This design was run with a modified .lib file in place of the original IHP SG13G2 PDK's. Gate delays, capacitances and power were changed (see the excerpt below), so these are not the results of the original IHP SG13G2. The PDK's .lef, .gds and wire RC files are unchanged.

`src/rtl/syn_board_io_pkg.sv`:
```
// Shared register map, blank pattern and seven-segment decode for the board I/O controller.
package syn_board_io_pkg;

  localparam logic [2:0] ADDR_LED_VAL    = 3'd0;
  localparam logic [2:0] ADDR_LED_BLINK  = 3'd1;
  localparam logic [2:0] ADDR_HEX_VAL    = 3'd2;
  localparam logic [2:0] ADDR_HEX_EN     = 3'd3;
  localparam logic [2:0] ADDR_KEY_LVL    = 3'd4;
  localparam logic [2:0] ADDR_KEY_EVT    = 3'd5;
  localparam logic [2:0] ADDR_KEY_IRQ_EN = 3'd6;
  localparam logic [2:0] ADDR_SW_VAL     = 3'd7;

  localparam logic [6:0] SEG_BLANK = 7'h7f;

  // Segments {g..a}, active-low.
  function automatic logic [6:0] seg_decode(input logic [3:0] v);
    seg_decode = SEG_BLANK;
    case (v)
      4'h0: seg_decode = 7'h40;
      4'h1: seg_decode = 7'h79;
      4'h2: seg_decode = 7'h24;
      4'h3: seg_decode = 7'h30;
      4'h4: seg_decode = 7'h19;
      4'h5: seg_decode = 7'h12;
      4'h6: seg_decode = 7'h02;
      4'h7: seg_decode = 7'h78;
      4'h8: seg_decode = 7'h00;
      4'h9: seg_decode = 7'h10;
      4'hA: seg_decode = 7'h08;
      4'hB: seg_decode = 7'h03;
      4'hC: seg_decode = 7'h46;
      4'hD: seg_decode = 7'h21;
      4'hE: seg_decode = 7'h06;
      4'hF: seg_decode = 7'h0E;
    endcase
  endfunction

endpackage

```
`src/rtl/syn_key_debounce.sv`:
```
// One pushbutton: two-flop sync (inverted so 1 = pressed), stability counter,
// debounced level and a single-cycle pulse coincident with the level rising.
module syn_key_debounce #(
  parameter int P_DEBOUNCE_CYC = 500000
) (
  input  logic clk_ir,
  input  logic rst_ih,
  input  logic key_n_i,
  output logic key_lvl_o,
  output logic key_rise_o
);
  localparam int CW = (P_DEBOUNCE_CYC > 1) ? $clog2(P_DEBOUNCE_CYC) : 1;

  logic          sync0, sync1;
  logic [CW-1:0] cnt;
  logic          done;

  assign done       = (sync1 != key_lvl_o) && (cnt == CW'(P_DEBOUNCE_CYC - 1));
  assign key_rise_o = done & sync1;

  always_ff @(posedge clk_ir) begin
    if (rst_ih) begin
      sync0     <= 1'b0;
      sync1     <= 1'b0;
      cnt       <= '0;
      key_lvl_o <= 1'b0;
    end else begin
      sync0 <= ~key_n_i;
      sync1 <= sync0;
      // Any cycle where sync agrees with the level restarts the stability window.
      if (sync1 == key_lvl_o || done) cnt <= '0;
      else                            cnt <= cnt + 1'b1;
      if (done) key_lvl_o <= sync1;
    end
  end
endmodule

```
`src/rtl/syn_board_io_ctrl.sv`:
```
// Board I/O controller: LED/blink, seven-seg digits, debounced keys with sticky
// events and interrupt, synchronised switches, all behind one local-bus slave.
module syn_board_io_ctrl
  import syn_board_io_pkg::*;
#(
  parameter int P_LB_DWIDTH    = 32,
  parameter int P_LB_AWIDTH    = 4,
  parameter int P_NUM_KEYS     = 4,
  parameter int P_NUM_SW       = 10,
  parameter int P_NUM_LEDS     = 18,
  parameter int P_NUM_HEX      = 4,
  parameter int P_DEBOUNCE_CYC = 500000,
  parameter int P_BLINK_DIV    = 25000000
) (
  input  logic                     clk_ir,
  input  logic                     rst_ih,
  input  logic                     lb_wr_en_i,
  input  logic                     lb_rd_en_i,
  input  logic [P_LB_AWIDTH-1:0]   lb_addr_i,
  input  logic [P_LB_DWIDTH-1:0]   lb_wr_data_i,
  output logic [P_LB_DWIDTH-1:0]   lb_rd_data_o,
  output logic                     lb_rd_valid_o,
  input  logic [P_NUM_KEYS-1:0]    key_n_i,
  input  logic [P_NUM_SW-1:0]      sw_i,
  output logic [P_NUM_LEDS-1:0]    led_o,
  output logic [7*P_NUM_HEX-1:0]   hex_o,
  output logic                     key_irq_o
);
  localparam int PW = (P_BLINK_DIV > 1) ? $clog2(P_BLINK_DIV) : 1;

  if (P_NUM_LEDS > P_LB_DWIDTH)    begin : g_chk_leds $error("P_NUM_LEDS exceeds P_LB_DWIDTH"); end
  if (P_NUM_HEX*4 > P_LB_DWIDTH)   begin : g_chk_hex  $error("P_NUM_HEX*4 exceeds P_LB_DWIDTH"); end
  if (P_NUM_KEYS > P_LB_DWIDTH || P_NUM_SW > P_LB_DWIDTH) begin : g_chk_io $error("key/switch count exceeds P_LB_DWIDTH"); end
  if (P_LB_AWIDTH < 3)             begin : g_chk_addr $error("P_LB_AWIDTH must cover 8 registers"); end

  logic [P_NUM_LEDS-1:0]  led_val_q, led_blink_q;
  logic [4*P_NUM_HEX-1:0] hex_val_q, hex_val_d;
  logic [P_NUM_HEX-1:0]   hex_en_q, hex_en_d;
  logic [7*P_NUM_HEX-1:0] hex_d;
  logic [P_NUM_KEYS-1:0]  key_lvl, key_rise, key_evt_q, key_evt_d, key_irq_en_q;
  logic [P_NUM_SW-1:0]    sw_sync0, sw_sync1;
  logic [PW-1:0]          blink_cnt;
  logic                   blink_phase;
  logic [P_LB_DWIDTH-1:0] rd_mux;
  logic                   addr_ok, wr_ok;
  logic [2:0]             sel;
  logic                   unused_wr;

  assign unused_wr = ^lb_wr_data_i;
  assign addr_ok   = (lb_addr_i >> 3) == '0;
  assign sel       = lb_addr_i[2:0];
  assign wr_ok     = lb_wr_en_i & addr_ok;

  for (genvar k = 0; k < P_NUM_KEYS; k++) begin : g_key
    syn_key_debounce #(.P_DEBOUNCE_CYC(P_DEBOUNCE_CYC)) u_db (
      .clk_ir    (clk_ir),
      .rst_ih    (rst_ih),
      .key_n_i   (key_n_i[k]),
      .key_lvl_o (key_lvl[k]),
      .key_rise_o(key_rise[k])
    );
  end

  // Next-state hex registers feed the decode so digits follow a write by one cycle.
  always_comb begin
    hex_val_d = hex_val_q;
    hex_en_d  = hex_en_q;
    key_evt_d = key_evt_q;
    if (wr_ok && sel == ADDR_HEX_VAL) hex_val_d = lb_wr_data_i[4*P_NUM_HEX-1:0];
    if (wr_ok && sel == ADDR_HEX_EN)  hex_en_d  = lb_wr_data_i[P_NUM_HEX-1:0];
    if (wr_ok && sel == ADDR_KEY_EVT) key_evt_d = key_evt_q & ~lb_wr_data_i[P_NUM_KEYS-1:0];
    key_evt_d = key_evt_d | key_rise;
  end

  for (genvar d = 0; d < P_NUM_HEX; d++) begin : g_hex
    assign hex_d[7*d +: 7] = hex_en_d[d] ? seg_decode(hex_val_d[4*d +: 4]) : SEG_BLANK;
  end

  always_comb begin
    rd_mux = '0;
    if (addr_ok) begin
      case (sel)
        ADDR_LED_VAL:    rd_mux = P_LB_DWIDTH'(led_val_q);
        ADDR_LED_BLINK:  rd_mux = P_LB_DWIDTH'(led_blink_q);
        ADDR_HEX_VAL:    rd_mux = P_LB_DWIDTH'(hex_val_q);
        ADDR_HEX_EN:     rd_mux = P_LB_DWIDTH'(hex_en_q);
        ADDR_KEY_LVL:    rd_mux = P_LB_DWIDTH'(key_lvl);
        ADDR_KEY_EVT:    rd_mux = P_LB_DWIDTH'(key_evt_q);
        ADDR_KEY_IRQ_EN: rd_mux = P_LB_DWIDTH'(key_irq_en_q);
        ADDR_SW_VAL:     rd_mux = P_LB_DWIDTH'(sw_sync1);
        default:         rd_mux = '0;
      endcase
    end
  end

  always_ff @(posedge clk_ir) begin
    if (rst_ih) begin
      led_val_q     <= '0;
      led_blink_q   <= '0;
      hex_val_q     <= '0;
      hex_en_q      <= '0;
      key_evt_q     <= '0;
      key_irq_en_q  <= '0;
      sw_sync0      <= '0;
      sw_sync1      <= '0;
      blink_cnt     <= '0;
      blink_phase   <= 1'b0;
      led_o         <= '0;
      hex_o         <= {P_NUM_HEX{SEG_BLANK}};
      key_irq_o     <= 1'b0;
      lb_rd_data_o  <= '0;
      lb_rd_valid_o <= 1'b0;
    end else begin
      if (wr_ok && sel == ADDR_LED_VAL)    led_val_q    <= lb_wr_data_i[P_NUM_LEDS-1:0];
      if (wr_ok && sel == ADDR_LED_BLINK)  led_blink_q  <= lb_wr_data_i[P_NUM_LEDS-1:0];
      if (wr_ok && sel == ADDR_KEY_IRQ_EN) key_irq_en_q <= lb_wr_data_i[P_NUM_KEYS-1:0];
      hex_val_q <= hex_val_d;
      hex_en_q  <= hex_en_d;
      key_evt_q <= key_evt_d;
      sw_sync0  <= sw_i;
      sw_sync1  <= sw_sync0;
      if (blink_cnt == PW'(P_BLINK_DIV - 1)) begin
        blink_cnt   <= '0;
        blink_phase <= ~blink_phase;
      end else begin
        blink_cnt <= blink_cnt + 1'b1;
      end
      led_o     <= led_val_q & ~(led_blink_q & ~{P_NUM_LEDS{blink_phase}});
      hex_o     <= hex_d;
      key_irq_o <= |(key_evt_q & key_irq_en_q);
      // Read samples the registers before this cycle's write lands.
      lb_rd_valid_o <= lb_rd_en_i;
      if (lb_rd_en_i) lb_rd_data_o <= rd_mux;
    end
  end
endmodule

```
`config.mk`:
```
export PLATFORM = ihp-sg13g2
export DESIGN_NAME = syn_board_io_ctrl
export DESIGN_NICKNAME = d
export VERILOG_FILES = /design/src/rtl/syn_board_io_pkg.sv /design/src/rtl/syn_key_debounce.sv /design/src/rtl/syn_board_io_ctrl.sv
export SDC_FILE = /design/constraint.sdc
export NUM_CORES = 1
export LEC_CHECK = 0
export BUFFER_PORTS_ARGS = -buffer_cell sg13g2_buf_2
export CORE_MARGIN = 35
export CORE_UTILIZATION = 50
export CTS_CLUSTER_SIZE = 7
export DETAILED_ROUTE_END_ITERATION = 10
export GPL_TIMING_DRIVEN = 0
export LIB_FILES = /design/modified/sg13g2_stdcell_typ_1p20V_25C.lib
export PLACE_DENSITY = 0.74
export REMOVE_ABC_BUFFERS = 1
export SYNTH_ARGS = -nofsm -noshare
export SYNTH_HDL_FRONTEND = slang
export SYNTH_SLANG_ARGS = --single-unit
```
`constraint.sdc`:
```
create_clock -name clk_ir -period 1.2 [get_ports clk_ir]
set_input_delay 0.12 -clock clk_ir [delete_from_list [all_inputs] [get_ports clk_ir]]
set_output_delay 0.12 -clock clk_ir [all_outputs]
set_load 0.03 [all_outputs]
```
`ihp-sg13g2_excerpts/config.mk`:
```
# Some lines of ihp-sg13g2/config.mk
# A value set with ?= is a default, which the design's own settings replace.
export DONT_USE_CELLS += \
sg13g2_lgcp_1 \
sg13g2_sighold \
sg13g2_slgcp_1 \
sg13g2_dfrbp_2
export IO_PLACER_V ?= Metal2
export IO_PLACER_H ?= Metal3
export CORE_MARGIN ?= 17.5
export PLACE_DENSITY ?= 0.65
export MIN_ROUTING_LAYER    ?= Metal2
export MAX_ROUTING_LAYER    ?= Metal5
```
`ihp-sg13g2_excerpts/tech.lef`:
```
# Some lines of ihp-sg13g2/lef/sg13g2_tech.lef
LAYER Metal1
  TYPE ROUTING ;
  DIRECTION HORIZONTAL ;
  PITCH 0.42 ;
  WIDTH 0.16 ;
END Metal1
LAYER Metal2
  TYPE ROUTING ;
  DIRECTION VERTICAL ;
  PITCH 0.48 ;
  WIDTH 0.20 ;
END Metal2
LAYER Metal3
  TYPE ROUTING ;
  DIRECTION HORIZONTAL ;
  PITCH 0.42 ;
  WIDTH 0.20 ;
END Metal3
LAYER Metal4
  TYPE ROUTING ;
  DIRECTION VERTICAL ;
  PITCH 0.48 ;
  WIDTH 0.20 ;
END Metal4
LAYER Metal5
  TYPE ROUTING ;
  DIRECTION HORIZONTAL ;
  PITCH 0.42 ;
  WIDTH 0.20 ;
END Metal5
# Some lines of ihp-sg13g2/lef/sg13g2_stdcell.lef
SITE CoreSite
  CLASS CORE ;
  SIZE 0.48 BY 3.78 ;
END CoreSite
```
`ihp-sg13g2_excerpts/setRC.tcl`:
```
# Some lines of ihp-sg13g2/setRC.tcl
# kohm/um and pF/um, for estimates until the routed wires are extracted.
set_layer_rc -layer Metal2 -resistance 2.53519E-03 -capacitance 1.69121E-04
set_layer_rc -layer Metal3 -resistance 1.54329E-03 -capacitance 1.82832E-04
set_layer_rc -layer Metal4 -resistance 6.31424E-04 -capacitance 1.66454E-04
set_layer_rc -layer Metal5 -resistance 6.84051E-04 -capacitance 8.57431E-05
set_wire_rc -signal -resistance 2.07259E-03 -capacitance 1.73072E-04
set_wire_rc -clock -resistance 2.48603E-03 -capacitance 1.44812E-04
```
`ihp-sg13g2_excerpts/modified/cells.lib`:
```
/* modified .lib (not the original values) */
/* Excerpt of the modified library that the flow read. It holds, for a selection of cell families,
   the type with the most instances after synthesis of run 1. Some cells of the worst setup path
   after layout of run 1 are included. Delay tables are given for some arcs of that path, cut to the
   rows and columns near its slews and loads. Of an arc's conditions, only those that set its delay
   on the path are kept. Further tables are examples, with their first few index points only.
   Everything else is left out. */
/* /design/modified/sg13g2_stdcell_typ_1p20V_25C.lib (modified) */
library (sg13g2_stdcell_typ_1p20V_25C) {
  delay_model : table_lookup;
  capacitive_load_unit (1,pf);
  leakage_power_unit : "1pW";
  time_unit : "1ns";
  voltage_unit : "1V";
  nom_voltage : 1.2;
  power_lut_template (POWER_7x7ds1) {
    variable_1 : input_transition_time;
    variable_2 : total_output_net_capacitance;
  }
  lu_table_template (TIMING_DELAY_7x7ds1) {
    variable_1 : input_net_transition;
    variable_2 : total_output_net_capacitance;
  }
  power_lut_template (passive_POWER_7x1ds1) {
    variable_1 : input_transition_time;
  }
  cell (sg13g2_a21oi_1) {
    area : 9.072;
    cell_leakage_power : 188.887;
    pin (Y) {
      direction : "output";
      function : "!((A1*A2)+B1)";
      max_capacitance : 0.3;
      timing () {
        related_pin : "A1";
        timing_sense : negative_unate;
        timing_type : combinational;
        cell_rise (TIMING_DELAY_7x7ds1) {
          index_1 ("0.0186, 0.0966");
          index_2 ("0.001, 0.0234");
          values ( \
            "0.0431574, 0.164407", \
            "0.066836, 0.194269" \
          );
        }
      }
    }
    pin (A1) {
      direction : "input";
      capacitance : 0.00274267;
    }
    pin (A2) {
      direction : "input";
      capacitance : 0.00277504;
    }
    pin (B1) {
      direction : "input";
      capacitance : 0.00261924;
    }
  }
  cell (sg13g2_and2_1) {
    area : 9.072;
    cell_leakage_power : 213.296;
    pin (X) {
      direction : "output";
      function : "(A*B)";
      max_capacitance : 0.3;
      timing () {
        related_pin : "A";
        timing_sense : positive_unate;
        timing_type : combinational;
        cell_rise (TIMING_DELAY_7x7ds1) {
          index_1 ("0.0186, 0.0966");
          index_2 ("0.001, 0.0234");
          values ( \
            "0.051712, 0.105364", \
            "0.07682, 0.131231" \
          );
        }
      }
    }
    pin (A) {
      direction : "input";
      capacitance : 0.00239001;
    }
    pin (B) {
      direction : "input";
      capacitance : 0.00238395;
    }
  }
  cell (sg13g2_buf_1) {
    area : 7.2576;
    cell_leakage_power : 94.8726;
    pin (X) {
      direction : "output";
      function : "A";
      max_capacitance : 0.3;
      timing () {
        related_pin : "A";
        timing_sense : positive_unate;
        timing_type : combinational;
        cell_rise (TIMING_DELAY_7x7ds1) {
          index_1 ("0.0186, 0.0966, 0.174");
          index_2 ("0.001, 0.0234, 0.039");
          values ( \
            "0.0318086, 0.0738016, 0.10169", \
            "0.0531036, 0.0955059, 0.12344", \
            "0.0664243, 0.109299, 0.13718" \
          );
        }
      }
    }
    pin (A) {
      direction : "input";
      capacitance : 0.00264817;
    }
  }
  cell (sg13g2_buf_2) {
    area : 9.072;
    pin (X) {
      direction : "output";
      function : "A";
      max_capacitance : 0.6;
      timing () {
        related_pin : "A";
        timing_sense : positive_unate;
        timing_type : combinational;
        cell_rise (TIMING_DELAY_7x7ds1) {
          index_1 ("0.0186, 0.0966, 0.174");
          index_2 ("0.001, 0.0468, 0.078");
          values ( \
            "0.0358837, 0.0807693, 0.108779", \
            "0.0598454, 0.105423, 0.133402", \
            "0.0753491, 0.121875, 0.149896" \
          );
        }
      }
    }
    pin (A) {
      direction : "input";
      capacitance : 0.00306453;
    }
  }
  cell (sg13g2_buf_4) {
    area : 14.5152;
    pin (X) {
      direction : "output";
      function : "A";
      max_capacitance : 1.2;
      timing () {
        related_pin : "A";
        timing_sense : positive_unate;
        timing_type : combinational;
        cell_rise (TIMING_DELAY_7x7ds1) {
          index_1 ("0.0186, 0.0966, 0.174");
          index_2 ("0.001, 0.0936");
          values ( \
            "0.0453521, 0.0937421", \
            "0.0720397, 0.121187", \
            "0.0909242, 0.141654" \
          );
        }
      }
    }
    pin (A) {
      direction : "input";
      capacitance : 0.00433152;
    }
  }
  cell (sg13g2_dfrbpq_1) {
    area : 48.9888;
    cell_leakage_power : 821.931;
    pin (Q) {
      direction : "output";
      function : "IQ";
      max_capacitance : 0.3;
      timing () {
        related_pin : "CLK";
        timing_sense : non_unate;
        timing_type : rising_edge;
        cell_rise (TIMING_DELAY_7x7ds1) {
          index_1 ("0.0186, 0.0966, 0.174");
          index_2 ("0.001, 0.0234, 0.039");
          values ( \
            "0.134428, 0.190538, 0.22779", \
            "0.166739, 0.223344, 0.260695", \
            "0.188815, 0.245315, 0.282657" \
          );
        }
      }
    }
    pin (CLK) {
      direction : "input";
      capacitance : 0.00227114;
      internal_power () {
        rise_power (passive_POWER_7x1ds1) {
          index_1 ("0.0186, 0.0966, 0.174");
          values ( \
            "0.00806416, 0.00778216, 0.00780144" \
          );
        }
      }
    }
    pin (D) {
      direction : "input";
      capacitance : 0.00116409;
    }
    pin (RESET_B) {
      direction : "input";
      capacitance : 0.00417106;
    }
    ff (IQ,IQN) {
      clear : "RESET_B'";
      clocked_on : "CLK";
      next_state : "D";
    }
  }
  cell (sg13g2_inv_1) {
    area : 5.4432;
    cell_leakage_power : 102.695;
    pin (Y) {
      direction : "output";
      function : "!(A)";
      max_capacitance : 0.3;
      timing () {
        related_pin : "A";
        timing_sense : negative_unate;
        timing_type : combinational;
        cell_rise (TIMING_DELAY_7x7ds1) {
          index_1 ("0.0186, 0.0966, 0.174");
          index_2 ("0.001, 0.0234");
          values ( \
            "0.0152179, 0.0628237", \
            "0.0294767, 0.0942605", \
            "0.0365999, 0.119162" \
          );
        }
      }
    }
    pin (A) {
      direction : "input";
      capacitance : 0.00252336;
    }
  }
  cell (sg13g2_mux2_1) {
    area : 18.144;
    cell_leakage_power : 394.142;
    pin (X) {
      direction : "output";
      function : "(!S*A0)+(S*A1)";
      max_capacitance : 0.3;
      timing () {
        related_pin : "S";
        timing_sense : negative_unate;
        timing_type : combinational;
        when : "(A0 * !A1)";
        cell_fall (TIMING_DELAY_7x7ds1) {
          index_1 ("0.0186, 0.0966, 0.174");
          index_2 ("0.001, 0.0234");
          values ( \
            "0.164942, 0.243574", \
            "0.20467, 0.283216", \
            "0.229987, 0.308392" \
          );
        }
      }
    }
    pin (A0) {
      direction : "input";
      capacitance : 0.00228005;
    }
    pin (A1) {
      direction : "input";
      capacitance : 0.00236538;
    }
    pin (S) {
      direction : "input";
      capacitance : 0.00414125;
    }
  }
  cell (sg13g2_nand2_1) {
    area : 7.2576;
    cell_leakage_power : 78.8082;
    pin (Y) {
      direction : "output";
      function : "!(A*B)";
      max_capacitance : 0.3;
      internal_power () {
        related_pin : "B";
        rise_power (POWER_7x7ds1) {
          index_1 ("0.0186, 0.0966");
          index_2 ("0.001, 0.0234, 0.039");
          values ( \
            "0.00126598, 0.00136173, 0.00134571", \
            "0.00116697, 0.00127338, 0.00127676" \
          );
        }
      }
    }
    pin (A) {
      direction : "input";
      capacitance : 0.00305909;
    }
    pin (B) {
      direction : "input";
      capacitance : 0.00315681;
    }
  }
  cell (sg13g2_nand3b_1) {
    area : 12.7008;
    pin (Y) {
      direction : "output";
      function : "!(!A_N*B*C)";
      max_capacitance : 0.3;
      timing () {
        related_pin : "C";
        timing_sense : negative_unate;
        timing_type : combinational;
        cell_rise (TIMING_DELAY_7x7ds1) {
          index_1 ("0.0186, 0.0966, 0.174");
          index_2 ("0.001, 0.0234, 0.039");
          values ( \
            "0.0277284, 0.0845868, 0.1229", \
            "0.0546717, 0.123065, 0.162193", \
            "0.0702662, 0.154419, 0.197344" \
          );
        }
      }
    }
    pin (A_N) {
      direction : "input";
      capacitance : 0.00235591;
    }
    pin (B) {
      direction : "input";
      capacitance : 0.00315148;
    }
    pin (C) {
      direction : "input";
      capacitance : 0.00316923;
    }
  }
  cell (sg13g2_nand4_1) {
    area : 10.8864;
    pin (Y) {
      direction : "output";
      function : "!(A*B*C*D)";
      max_capacitance : 0.3;
      timing () {
        related_pin : "D";
        timing_sense : negative_unate;
        timing_type : combinational;
        cell_fall (TIMING_DELAY_7x7ds1) {
          index_1 ("0.0186, 0.0966, 0.174");
          index_2 ("0.001, 0.0234");
          values ( \
            "0.0730015, 0.229583", \
            "0.0957387, 0.255187", \
            "0.11132, 0.275824" \
          );
        }
      }
    }
    pin (A) {
      direction : "input";
      capacitance : 0.00304329;
    }
    pin (B) {
      direction : "input";
      capacitance : 0.00319096;
    }
    pin (C) {
      direction : "input";
      capacitance : 0.00321081;
    }
    pin (D) {
      direction : "input";
      capacitance : 0.0031793;
    }
  }
  cell (sg13g2_nor2_1) {
    area : 7.2576;
    cell_leakage_power : 127.702;
    pin (Y) {
      direction : "output";
      function : "!(A+B)";
      max_capacitance : 0.3;
      internal_power () {
        related_pin : "B";
        rise_power (POWER_7x7ds1) {
          index_1 ("0.0186, 0.0966");
          index_2 ("0.001, 0.0234");
          values ( \
            "0.00145998, 0.00173305", \
            "0.00140546, 0.0015675" \
          );
        }
      }
    }
    pin (A) {
      direction : "input";
      capacitance : 0.00270621;
    }
    pin (B) {
      direction : "input";
      capacitance : 0.00259796;
    }
  }
  cell (sg13g2_nor2b_2) {
    area : 12.7008;
    pin (Y) {
      direction : "output";
      function : "!(A+!B_N)";
      max_capacitance : 0.6;
      timing () {
        related_pin : "A";
        timing_sense : negative_unate;
        timing_type : combinational;
        cell_fall (TIMING_DELAY_7x7ds1) {
          index_1 ("0.0186, 0.0966, 0.174");
          index_2 ("0.001, 0.0468");
          values ( \
            "0.0194506, 0.0739255", \
            "0.0381166, 0.11874", \
            "0.0479387, 0.15244" \
          );
        }
      }
    }
    pin (A) {
      direction : "input";
      capacitance : 0.00504777;
    }
    pin (B_N) {
      direction : "input";
      capacitance : 0.00238562;
    }
  }
  cell (sg13g2_o21ai_1) {
    area : 9.072;
    cell_leakage_power : 170.964;
    pin (Y) {
      direction : "output";
      function : "!((A1+A2)*B1)";
      max_capacitance : 0.3;
      timing () {
        related_pin : "A1";
        timing_sense : negative_unate;
        timing_type : combinational;
        cell_rise (TIMING_DELAY_7x7ds1) {
          index_1 ("0.0186, 0.0966");
          index_2 ("0.001, 0.0234, 0.039");
          values ( \
            "0.0588205, 0.196792, 0.291266", \
            "0.0839065, 0.225308, 0.320031" \
          );
        }
      }
    }
    pin (A1) {
      direction : "input";
      capacitance : 0.00380985;
    }
    pin (A2) {
      direction : "input";
      capacitance : 0.00377488;
    }
    pin (B1) {
      direction : "input";
      capacitance : 0.00362688;
    }
  }
  cell (sg13g2_or2_1) {
    area : 9.072;
    cell_leakage_power : 144.768;
    pin (X) {
      direction : "output";
      function : "(A+B)";
      max_capacitance : 0.3;
      timing () {
        related_pin : "A";
        timing_sense : positive_unate;
        timing_type : combinational;
        cell_rise (TIMING_DELAY_7x7ds1) {
          index_1 ("0.0186, 0.0966");
          index_2 ("0.001, 0.0234");
          values ( \
            "0.040584, 0.0880855", \
            "0.0673419, 0.11522" \
          );
        }
      }
    }
    pin (A) {
      direction : "input";
      capacitance : 0.00246875;
    }
    pin (B) {
      direction : "input";
      capacitance : 0.00229712;
    }
  }
  cell (sg13g2_tiehi) {
    area : 7.2576;
    cell_leakage_power : 68.518;
    pin (L_HI) {
      direction : "output";
      function : "1";
    }
  }
  cell (sg13g2_xnor2_1) {
    area : 14.5152;
    cell_leakage_power : 151.918;
    pin (Y) {
      direction : "output";
      function : "!(A^B)";
      max_capacitance : 0.3;
      timing () {
        related_pin : "A";
        timing_sense : non_unate;
        timing_type : combinational;
        cell_rise (TIMING_DELAY_7x7ds1) {
          index_1 ("0.0186, 0.0966, 0.174");
          index_2 ("0.001, 0.0234, 0.039");
          values ( \
            "0.041885, 0.14354, 0.212787", \
            "0.0630921, 0.168309, 0.237837", \
            "0.0762663, 0.189703, 0.259831" \
          );
        }
      }
    }
    pin (A) {
      direction : "input";
      capacitance : 0.0059591;
    }
    pin (B) {
      direction : "input";
      capacitance : 0.00539361;
    }
  }
}
```
Results with the modified .lib:
# Word level (Yosys, flattened, before mapping)
# Memory sizes are Yosys's and may differ from the RTL's. A register that Yosys moved wholly into a read port is not among the register bits.
# Cells that the tools add are included.
op_classes:
  add_sub_neg: 5
  bitwise_logic: 22
  eq_ne: 20
  n_reduce_logical: 26
  n_mux: 5
ops:
  columns: ["operator", "count"]
  rows:
  - ["case mux 32 bit (8 select lines)", 1]
  - ["adder 19 x 1 -> 19 bit, second input constant", 4]
  - ["equality test 19 bit, second input constant", 4]
  - ["AND 18 bit", 2]
  - ["inverter 18 bit", 2]
  - ["two-way mux 32 bit", 1]
  - ["adder 25 x 1 -> 25 bit, second input constant", 1]
  - ["equality test 25 bit, second input constant", 1]
  - ["OR reduction 2 bit", 9]
  - ["two-way mux 16 bit", 1]
  - ["equality test 3 bit, second input constant", 4]
  - ["logical AND 1 bit", 10]
  - ["inverter 1 bit", 9]
  - ["AND 4 bit", 2]
  - ["two-way mux 4 bit", 2]
  - ["equality test 3 x 2 -> 1 bit, second input constant", 2]
  - ["AND 1 bit", 5]
  - ["equality test 1 bit", 4]
  - ["zero test 4 bit", 1]
  - ["logical OR 1 bit", 4]
  - ["inequality test 1 bit", 4]
  - ["inverter 4 bit", 1]
  - ["bitwise OR 4 bit", 1]
  - ["OR reduction 4 bit", 1]
  - ["other kinds (2)", 2]
totals:
  wordCells: 112
  regBits: 250
  rom_bits: 448
  memories: 4
mem_list:
  columns: ["name", "words", "width", "read_ports", "rd_ports_with_merged_regs", "wr", "line", "text"]
  rows:
  - ["(name not given)", 16, 7, 1, 1, 0, "syn_board_io_pkg.sv:18", "case (v)"]
  - ["(name not given)", 16, 7, 1, 1, 0, "syn_board_io_pkg.sv:18", null]
  - ["(name not given)", 16, 7, 1, 1, 0, "syn_board_io_pkg.sv:18", null]
  - ["(name not given)", 16, 7, 1, 1, 0, "syn_board_io_pkg.sv:18", null]

# Depth between registers and ports, before layout
# Gate-level depths: netlist of run 1.
logic_depth:
  word_depth: 6
  depth_mapped: 10
  depth_no_buf: 5

# By module
# From an unflattened synthesis of run 1, not the netlist that was laid out.
hier_totals:
  cells_unflattened: 1529
  area_unflattened_um2: 25201.2
modules_own_cells:
  columns: ["mod", "area_per_inst_um2", "seq_area_each_um2", "n_inst", "cells_each"]
  rows:
  - ["syn_board_io_ctrl", 17087.2, 8622.0, 1, 1077]
  - ["syn_key_debounce", 2028.5, 1077.8, 4, 113]

# Worst setup path after synthesis of run 1
# OpenSTA, ideal clock, no wires.
synth_timing:
  path_kind: "reg2reg"
  start: "register blink_cnt[0]"
  end: "register blink_cnt[13]"
  required_ns: 1.099
  t_arrival_ns: 0.898
  path_stages_with_launch: 9
  synth_period_minus_slack_ns: 0.999
  path_slack_ns: 0.201
  path_cell_list: "dfrbpq_1 > nand4_1 > buf_4 > nor4_2 > nand3_1 > nand2_2 > buf_8 > buf_16 > nor2_2"
synth_between:
  elab_chain_cells: 2
  elab_cells_between_ends: 3
synth_rtl:
  columns: ["element", "line", "text"]
  rows:
  - ["start: declaration", "syn_board_io_ctrl.sv:42", "logic [PW-1:0] blink_cnt;"]
  - ["start signal: assignment", "syn_board_io_ctrl.sv:126", "blink_cnt <= blink_cnt + 1'b1;"]
  - ["branches (longest 2 deep; another with adder 25 x 1 -> 25 bit)", null, null]
# Parallel ways; which one is timed is not known.
# A chain may end at the register's enable or synchronous reset.

# Worst setup path after layout of run 1
layout_timing:
  start: "input lb_addr_i[2]"
  end: "register hex_o[14]"
layout_between:
  elab_chain_cells: 5
  elab_cells_between_ends: 8
layout_rtl:
  columns: ["element", "line", "text"]
  rows:
  - ["start: declaration", "syn_board_io_ctrl.sv:19", "input logic [P_LB_AWIDTH-1:0] lb_addr_i,"]
  - ["equality test 3 x 2 -> 1 bit", "syn_board_io_ctrl.sv:70", "if (wr_ok && sel == ADDR_HEX_EN) hex_en_d = lb_wr_data_i[P_NUM_HEX-1:0];"]
  - ["logical AND 1 bit", "syn_board_io_ctrl.sv:70", null]
  - ["two-way mux 4 bit", "syn_board_io_ctrl.sv:70", null]
  - ["inverter 1 bit (no line)", null, null]
  - ["OR reduction 2 bit (no line)", null, null]
  - ["end: declaration", "syn_board_io_ctrl.sv:26", "output logic [7*P_NUM_HEX-1:0] hex_o,"]
# Several ways; a longest one is shown, not always the timed one.

# Use of the excerpt's cells after synthesis of run 1
synth_cells_by_type:
  columns: ["cell", "count", "area_um2"]
  rows:
  - ["dfrbpq_1", 264, 12933.0]
  - ["nand2_1", 210, 1524.1]
  - ["nor2_1", 155, 1124.9]
  - ["buf_1", 116, 841.9]
  - ["a21oi_1", 108, 979.8]
  - ["o21ai_1", 64, 580.6]
  - ["xnor2_1", 59, 856.4]
  - ["inv_1", 55, 299.4]
  - ["mux2_1", 39, 707.6]
  - ["nand4_1", 35, 381.0]
  - ["and2_1", 33, 299.4]
  - ["buf_2", 15, 136.1]
  - ["or2_1", 10, 90.7]
  - ["nand3b_1", 7, 88.9]
  - ["buf_4", 2, 29.0]
  - ["tiehi", 1, 7.3]
  - ["types not in the excerpt (21)", 350, 4021.5]
  - ["total", 1523, 24901.6]

# Slew, load and delay along the final worst setup path of run 1
# Loads are pin plus wire capacitance. Wire resistance can move a delay away from a plain table lookup.
layout_path_start:
  path_kind: "in2reg"
  port_arrival_ns: 0.1200
layout_path_arcs:
  columns: ["cell", "arc", "edges", "wire_delay_in_ns", "in_slew_ns", "fanout", "load_cap_pF", "arc_delay_ns", "out_arrival_ns"]
  rows:
  - ["buf_2", "A->X", "rise->rise", 0.0003, 0.0006, 1, 0.0033, 0.0326, 0.1529]
  - ["buf_1", "A->X", "rise->rise", 0.0000, 0.0118, 4, 0.0290, 0.0816, 0.2346]
  - ["buf_2", "A->X", "rise->rise", 0.0006, 0.0792, 6, 0.0302, 0.0832, 0.3183]
  - ["buf_2", "A->X", "rise->rise", 0.0004, 0.0459, 8, 0.0509, 0.0927, 0.4114]
  - ["nor2b_2", "A->Y", "rise->fall", 0.0009, 0.0706, 2, 0.0084, 0.0434, 0.4557]
  - ["nand3b_1", "C->Y", "fall->rise", 0.0000, 0.0295, 1, 0.0057, 0.0437, 0.4994]
  - ["buf_2", "A->X", "rise->rise", 0.0000, 0.0471, 4, 0.0379, 0.0807, 0.5802]
  - ["buf_2", "A->X", "rise->rise", 0.0004, 0.0552, 7, 0.0407, 0.0857, 0.6663]
  - ["buf_4", "A->X", "rise->rise", 0.0011, 0.0590, 8, 0.0447, 0.0817, 0.7491]
  - ["mux2_1", "S->X", "rise->fall", 0.0010, 0.0385, 2, 0.0102, 0.2075, 0.9576]
  - ["mux2_1", "S->X", "fall->rise", 0.0001, 0.0656, 1, 0.0069, 0.1830, 1.1407]
  - ["nand4_1", "D->Y", "rise->fall", 0.0001, 0.0544, 1, 0.0024, 0.0932, 1.2340]
layout_capture:
  t_arrival_ns: 1.2340
  required_ns: 1.2732
  path_slack_ns: 0.0391

Results with the modified .lib:
==> out/metrics.yaml, run 1 <==
timing:
  holdWs_ns: 0.0533
  grt_setup_unrepaired: "false"
  timing.final.setup_violations: 0
  final.min_clock_period_ns: 1.16
  drv_slew: 0
  post-route-worst-setup-slack_ns: 0.0391
  hold_viol_final: 0
  fanout_violations: 0
  max_slew.worst_pin.slew_ns: 0.483
  fmaxAchievable_mhz: 861
  timing.slew.headroom: 0.807
  final_min_period_over_clock_period: 0.967
  worst_clock_skew_ns: 0.00404
  sum_of_negative_setup_slack_ns: 0
drt:
  drt.antenna.violating_nets: 0
  finalWirelength_um: 48900
  vias_per_cell: 5.71
  drt_pass1_iterations: 4
  vias_after_detailed_routing: 11400
  detailedRoute.firstIterationViolations: 666
  wl_per_cell_um: 24.6
  drc: 0
placed_design:
  dpl.cell_count: 1908
  finalWeightedCongestion: 0.533
  place.port_buffers: 105
  worst_setup_slack_after_placement_ns: -0.492
  dp.final_hpwl_um: 37400
power_and_ir_drop:
  worst_ir_drop_vdd_mv: 11.8
  leakage_nw: 1600
  power.density_nw_per_um2: 510
setup_path:
  path_delay_family: "buffers and inverters"
  cp.required_ns: 1.27
  worst_path_largest_cell_delay_ns: 0.21
  critPathCaptureType: "register"
  critical-path-slowest-cell: "mux2_1"
  start_kind: "input port"
  critPathMostFrequentCell: "buf_2"
  critical_path.cell_chain: "buf_2 > buf_1 > buf_2 > buf_2 > nor2b_2 > nand3b_1 > buf_2 > buf_2 > buf_4 > mux2_1 > mux2_1 > nand4_1"
  path_buf_inv: 7
  critical_path_at_ns: 1.23
  timing.critical_path.fanout_max: 8
  worst-setup-path-type: "input port to register"
cts:
  cts.reportedPaths.clkPinSlew_ns: 0.01
  clock_latency_ns: 0.19
  clock_sink_count: 264
  tritoncts_clock_tree: "done"
  tritoncts.num_buffers: 47
  clock_tree.htree_level_count: 3
  clock_path_buffers: 3
  clk_root_buffer_cell: "buf_8"
logic_synthesis:
  total_number_of_yosys_warnings: 1
  distinct_cell_type_count_of_the_synthesized_netlist: 37
  synth_seq_cells: 264
  netlist.top_cell.by_area: "dfrbpq_1"
  synthDominantCellAreaShare: 0.519
  synth.cell_area_um2: 24900
  syn-mean-instance-area_um2: 16.4
  synth_area_leaders: "dfrbpq_1 (52%), nand2_1 (6.1%), nor2_1 (4.5%)"
  syn_inst: 1523
  ys_seq_area_frac: 0.519
  synth_ff_type: "dfrbpq_1"
final_layout:
  final.fill_count: 2490
  most-common-layout-cells: "dfrbpq_1 (264), tiehi (264), nand2_1 (210), nor2_1 (154), buf_1 (137)"
  fin_util: 0.618
  syn2layout_area_growth_pct: 21.2
  diodes: 0
  post_route_cells_drive_above_1_share: 0.107
  post_layout_nonfiller_instances: 1988
  total_nets_final: 2041
grt:
  grt_start_max_net_pins: 9
  grt_util_all_layers: 0.0727
  globalRoute.totalOverflow: 0
  number_of_antenna_violations_at_the_first_check_in_global_routing: 0
  vias_in_the_first_global_route: 11300
  grt_pass1_wl_um: 75400
die:
  start_util: 0.510
  count_of_pins_on_the_block_boundary: 134
  core.rowCount: 58
  die_height_um: 293
  design.core.area_um2: 48800
  n_taps: 0
  die_w_um: 293
  fp.dieArea_um2: 85900
run:
  maxCapViolCount: 0
min_path:
  min_path_type: "input port to register"
run_status:
  run_status: "complete, no violations"
-- per-stage QoR --
stage / area, um^2 / total power, mW
2_1_floorplan: 25800 / 9.13
3_3_place_gp: 26800 / 9.37
3_5_place_dp: 27800 / 9.44
4_1_cts: 30000 / 15.4
5_1_grt: 30200 / 15.9
6_report: 30200 / 15.4
-- worst reg2reg max path, delay by kind of cell (launching register included) --
kind | cells | stage delay, ns
mux | 1 | 0.24
compound gates | 1 | 0.08
flops | 1 | 0.20
simple gates | 3 | 0.33
buf+inv | 2 | 0.16
-- what timing repair did --
action,CTS,global route
hold endpoints to repair,3,1
gates cloned,0,0
hold buffers,3,1
setup endpoints to repair,92,52
setup buffers,12,16
pin swaps,8,7
gates resized for setup,19,9
-- synthesized netlist by cell type (33+ instances only) --
library cell    n
buf_1         116
xor2_1         43
a21oi_1       108
nand3_1        61
nor2_1        155
inv_1          55
nand2_1       210
o21ai_1        64
dfrbpq_1      264
and2_1         33
nor2b_1        67
mux2_1         39
nand4_1        35
xnor2_1        59
-- final timing paths --
check | startpoint | end | slack, ns | cells past startpoint
min reg2reg | sw_sync0[3]$_SDFF_PP0_ | sw_sync1[3]$_SDFF_PP0_ | 0.22 | 1
max | lb_addr_i[2] | hex_o[14]$_SDFF_PP1_ | 0.04 | 12
max reg2reg | blink_cnt[0]$_SDFF_PP0_ | blink_cnt[24]$_SDFF_PP0_ | 0.10 | 7
min | sw_i[0] | sw_sync0[0]$_SDFF_PP0_ | 0.05 | 2
-- metal layers --
metal	global-route usage	wire length (um)	up-vias
Metal1	-	-	5959
Metal2	0.181	25400	5057
Metal3	0.114	21400	340
Metal4	0.00292	2110	0
Metal5	0	0	-
-- final cells by class --
type	instances	area [um^2]	share of cell area
Clock buffer	49	2030	0.0671
Clock inverter	1	7.26	0.000240
Inverter	55	301	0.00998
Multi-Input combinational cell	1067	10600	0.351
Sequential cell	264	12900	0.428
Tie cell	278	2020	0.0668
Timing Repair Buffer	274	2300	0.0763
-- flip-flops by register name, indices dropped and copies added, names as in the netlist, 10 cells and up --
name            cells
hex_val_q          16
led_val_q          18
g_key.u_db.cnt     76
led_o              18
sw_sync1           10
led_blink_q        18
lb_rd_data_o       18
blink_cnt          25
hex_o              28
sw_sync0           10
-- power breakdown --
part           total [mW]  switching (mW)  internal [mW]
clock                5.96            2.66           3.29
sequential           8.76          0.0395           8.72
combinational       0.678           0.501          0.177
-- cell families (layout without fill, tap and decap cells) --
family | Yosys count | in the layout | share of synthesized area
multiplexers | 42 | 42 | 0.0330
other | 2 | 278 | 0.000583
buffers and inverters | 190 | 379 | 0.0552
AO/OA/AOI/OAI | 229 | 229 | 0.0913
AND/OR/NAND/NOR | 694 | 694 | 0.241
flip-flops | 264 | 264 | 0.519
XOR/XNOR | 102 | 102 | 0.0595
(Power assumes the default switching activity.)
==> run 2: changes to the inputs <==
==> constraint.sdc (replaced) <==
create_clock -name clk_ir -period 1.2 [get_ports clk_ir]
set_input_delay 0.06 -clock clk_ir [delete_from_list [all_inputs] [get_ports clk_ir]]
set_output_delay 0.06 -clock clk_ir [all_outputs]
set_load 0.03 [all_outputs]
Results with the modified .lib:
==> run 2 against run 1 <==
Clock power hardly changed. Final cell count is 0.55% higher. Clock skew hardly changed. Combinational power is 2% higher. Register-to-register slack hardly changed. Total power hardly changed. Setup slack worse by 0.015 ns. Critical endpoint unchanged.
==> out/metrics.yaml, run 2 (synthesis results as in run 1) <==
grt:
  globalRoute.totalOverflow: 0  # unchanged
  grt_util_all_layers: 0.0728  # about the same
  grt_pass1_wl_um: 75600  # +0.17%
  grt_start_max_net_pins: 9  # unchanged
  number_of_antenna_violations_at_the_first_check_in_global_routing: 0  # unchanged
  vias_in_the_first_global_route: 11400  # +0.49%
cts:
  clock_latency_ns: 0.19  # about the same
  clock_tree.htree_level_count: 3  # unchanged
  clk_root_buffer_cell: "buf_8"
  tritoncts.num_buffers: 47  # unchanged
  tritoncts_clock_tree: "done"
  clock_sink_count: 264  # unchanged
  clock_path_buffers: 3  # unchanged
  cts.reportedPaths.clkPinSlew_ns: 0.01  # about the same
timing:
  timing.final.setup_violations: 0  # unchanged
  post-route-worst-setup-slack_ns: 0.0245  # -0.0146 ns
  worst_clock_skew_ns: 0.00375  # -0.000288 ns
  timing.slew.headroom: 0.803  # -0.00423
  fmaxAchievable_mhz: 851  # -1.2%
  hold_viol_final: 0  # unchanged
  drv_slew: 0  # unchanged
  holdWs_ns: 0.0445  # -0.00883 ns
  final_min_period_over_clock_period: 0.980  # +0.0122
  fanout_violations: 0  # unchanged
  final.min_clock_period_ns: 1.18  # +0.0146 ns
  max_slew.worst_pin.slew_ns: 0.494  # +0.0106 ns
  sum_of_negative_setup_slack_ns: 0  # unchanged
setup_path:
  critical_path.cell_chain: "buf_2 > buf_1 > buf_1 > buf_2 > nor2b_2 > nand3b_1 > buf_2 > buf_2 > buf_2 > mux2_1 > mux2_1 > nand4_1"
  start_kind: "input port"
  critPathCaptureType: "register"
  critical_path_at_ns: 1.25  # +0.02 ns
  critical-path-slowest-cell: "mux2_1"
  cp.required_ns: 1.27  # about the same
  critPathMostFrequentCell: "buf_2"
  path_buf_inv: 7  # unchanged
  worst-setup-path-type: "input port to register"
  path_delay_family: "buffers and inverters"
  worst_path_largest_cell_delay_ns: 0.24  # +0.03 ns
  timing.critical_path.fanout_max: 8  # unchanged
drt:
  top_layer_used: "Metal5"
  detailedRoute.firstIterationViolations: 662  # -0.60%
  vias_per_cell: 5.70  # -0.19%
  finalWirelength_um: 49000  # +0.20%
  wl_per_cell_um: 24.5  # -0.35%
  drt.antenna.violating_nets: 0  # unchanged
  vias_after_detailed_routing: 11400  # +0.36%
  wl_metal3_um: 21300  # -0.31%
  drt-metal2-wl_um: 25600  # +0.72%
  wl_metal4_um: 2040  # -3.3%
  drc: 0  # unchanged
  drt_pass1_iterations: 4  # unchanged
final_layout:
  max_flop_register: "g_key.u_db.cnt"
  post_route_cells_drive_above_1_share: 0.106  # -0.00159
  post_layout_nonfiller_instances: 1999  # +0.55%
  top_regs: "g_key.u_db.cnt x76, hex_o x28, blink_cnt x25"
  largest_reg_flops: 76  # unchanged
  syn2layout_area_growth_pct: 21.9
  diodes: 0  # unchanged
  total_nets_final: 2052  # +0.54%
  most-common-layout-cells: "dfrbpq_1 (264), tiehi (264), nand2_1 (210), nor2_1 (154), buf_1 (139)"
placed_design:
  finalWeightedCongestion: 0.533  # unchanged
  place.port_buffers: 105  # unchanged
  dp.final_hpwl_um: 37400  # unchanged
  worst_setup_slack_after_placement_ns: -0.432  # +0.0600 ns
  dpl.cell_count: 1908  # unchanged
die:
  design.core.area_um2: 48800  # unchanged
  die_height_um: 293  # unchanged
  fp.dieArea_um2: 85900  # unchanged
  start_util: 0.510  # unchanged
  n_taps: 0  # unchanged
  count_of_pins_on_the_block_boundary: 134  # unchanged
  core.rowCount: 58  # unchanged
  die_w_um: 293  # unchanged
run:
  maxCapViolCount: 0  # unchanged
min_path:
  min_path_type: "input port to register"
power_and_ir_drop:
  leakage_nw: 1590  # -0.62%
  worst_ir_drop_vdd_mv: 11.8  # about the same
  power.density_nw_per_um2: 508  # -0.45%
run_status:
  run_status: "complete, no violations"
-- run 2: worst paths after layout --
path                                 from                            end  slack [ns]  depth (start not counted)
setup reg to reg  blink_cnt[0]$_SDFF_PP0_       blink_cnt[24]$_SDFF_PP0_        0.09                          7
hold / removal                 lb_rd_en_i  lb_rd_data_o[17]$_SDFFE_PP0P_        0.04                          3
setup / recovery             lb_addr_i[2]           hex_o[14]$_SDFF_PP1_        0.02                         12
hold reg to reg    sw_sync0[3]$_SDFF_PP0_         sw_sync1[3]$_SDFF_PP0_        0.22                          1
-- run 2: per-stage QoR --
| step | utilization | total power, mW | instance area [um^2] |
|---|---|---|---|
| after global placement | 0.548 | 9.37 | 26800 |
| after detailed placement | 0.569 | 9.44 | 27800 |
| after CTS | 0.618 | 15.5 | 30200 |
| after floorplan | - | 9.13 | 25800 |
| after global routing | 0.622 | 15.9 | 30400 |
| final | 0.622 | 15.4 | 30400 |
-- run 2: timing repair --
item	4_1_cts	5_1_grt
endpoints found under the hold margin	18	0
hold buffers	16	0
pin swaps	7	9
gates resized for setup	16	6
endpoints found under the setup margin	77	63
setup buffers	7	20
-- run 2: tightest hold or removal path, delay by kind of cell --
family,cells,cell delay (ns)
AND/OR/NAND/NOR,1,0.03
AO/OA/AOI/OAI,1,0.05
buffers and inverters,1,0.06
-- run 2: cell type report --
cell class	count	area, um^2
Fill cell	2483	18500
Sequential cell	264	12900
Multi-Input combinational cell	1067	10600
Timing Repair Buffer	285	2470
Clock buffer	49	2030
Tie cell	278	2020
Inverter	55	301
Clock inverter	1	7.26
-- run 2: power breakdown --
part           internal, mW  switching [mW]
clock network          3.29            2.66
logic                 0.188           0.505
registers              8.72          0.0396
total                  12.2            3.20
-- run 2: layer usage --
layer,up-vias,track usage
Metal1,5984,-
Metal3,280,0.114
Metal4,5,0.00292
Metal5,-,0
Metal2,5128,0.181
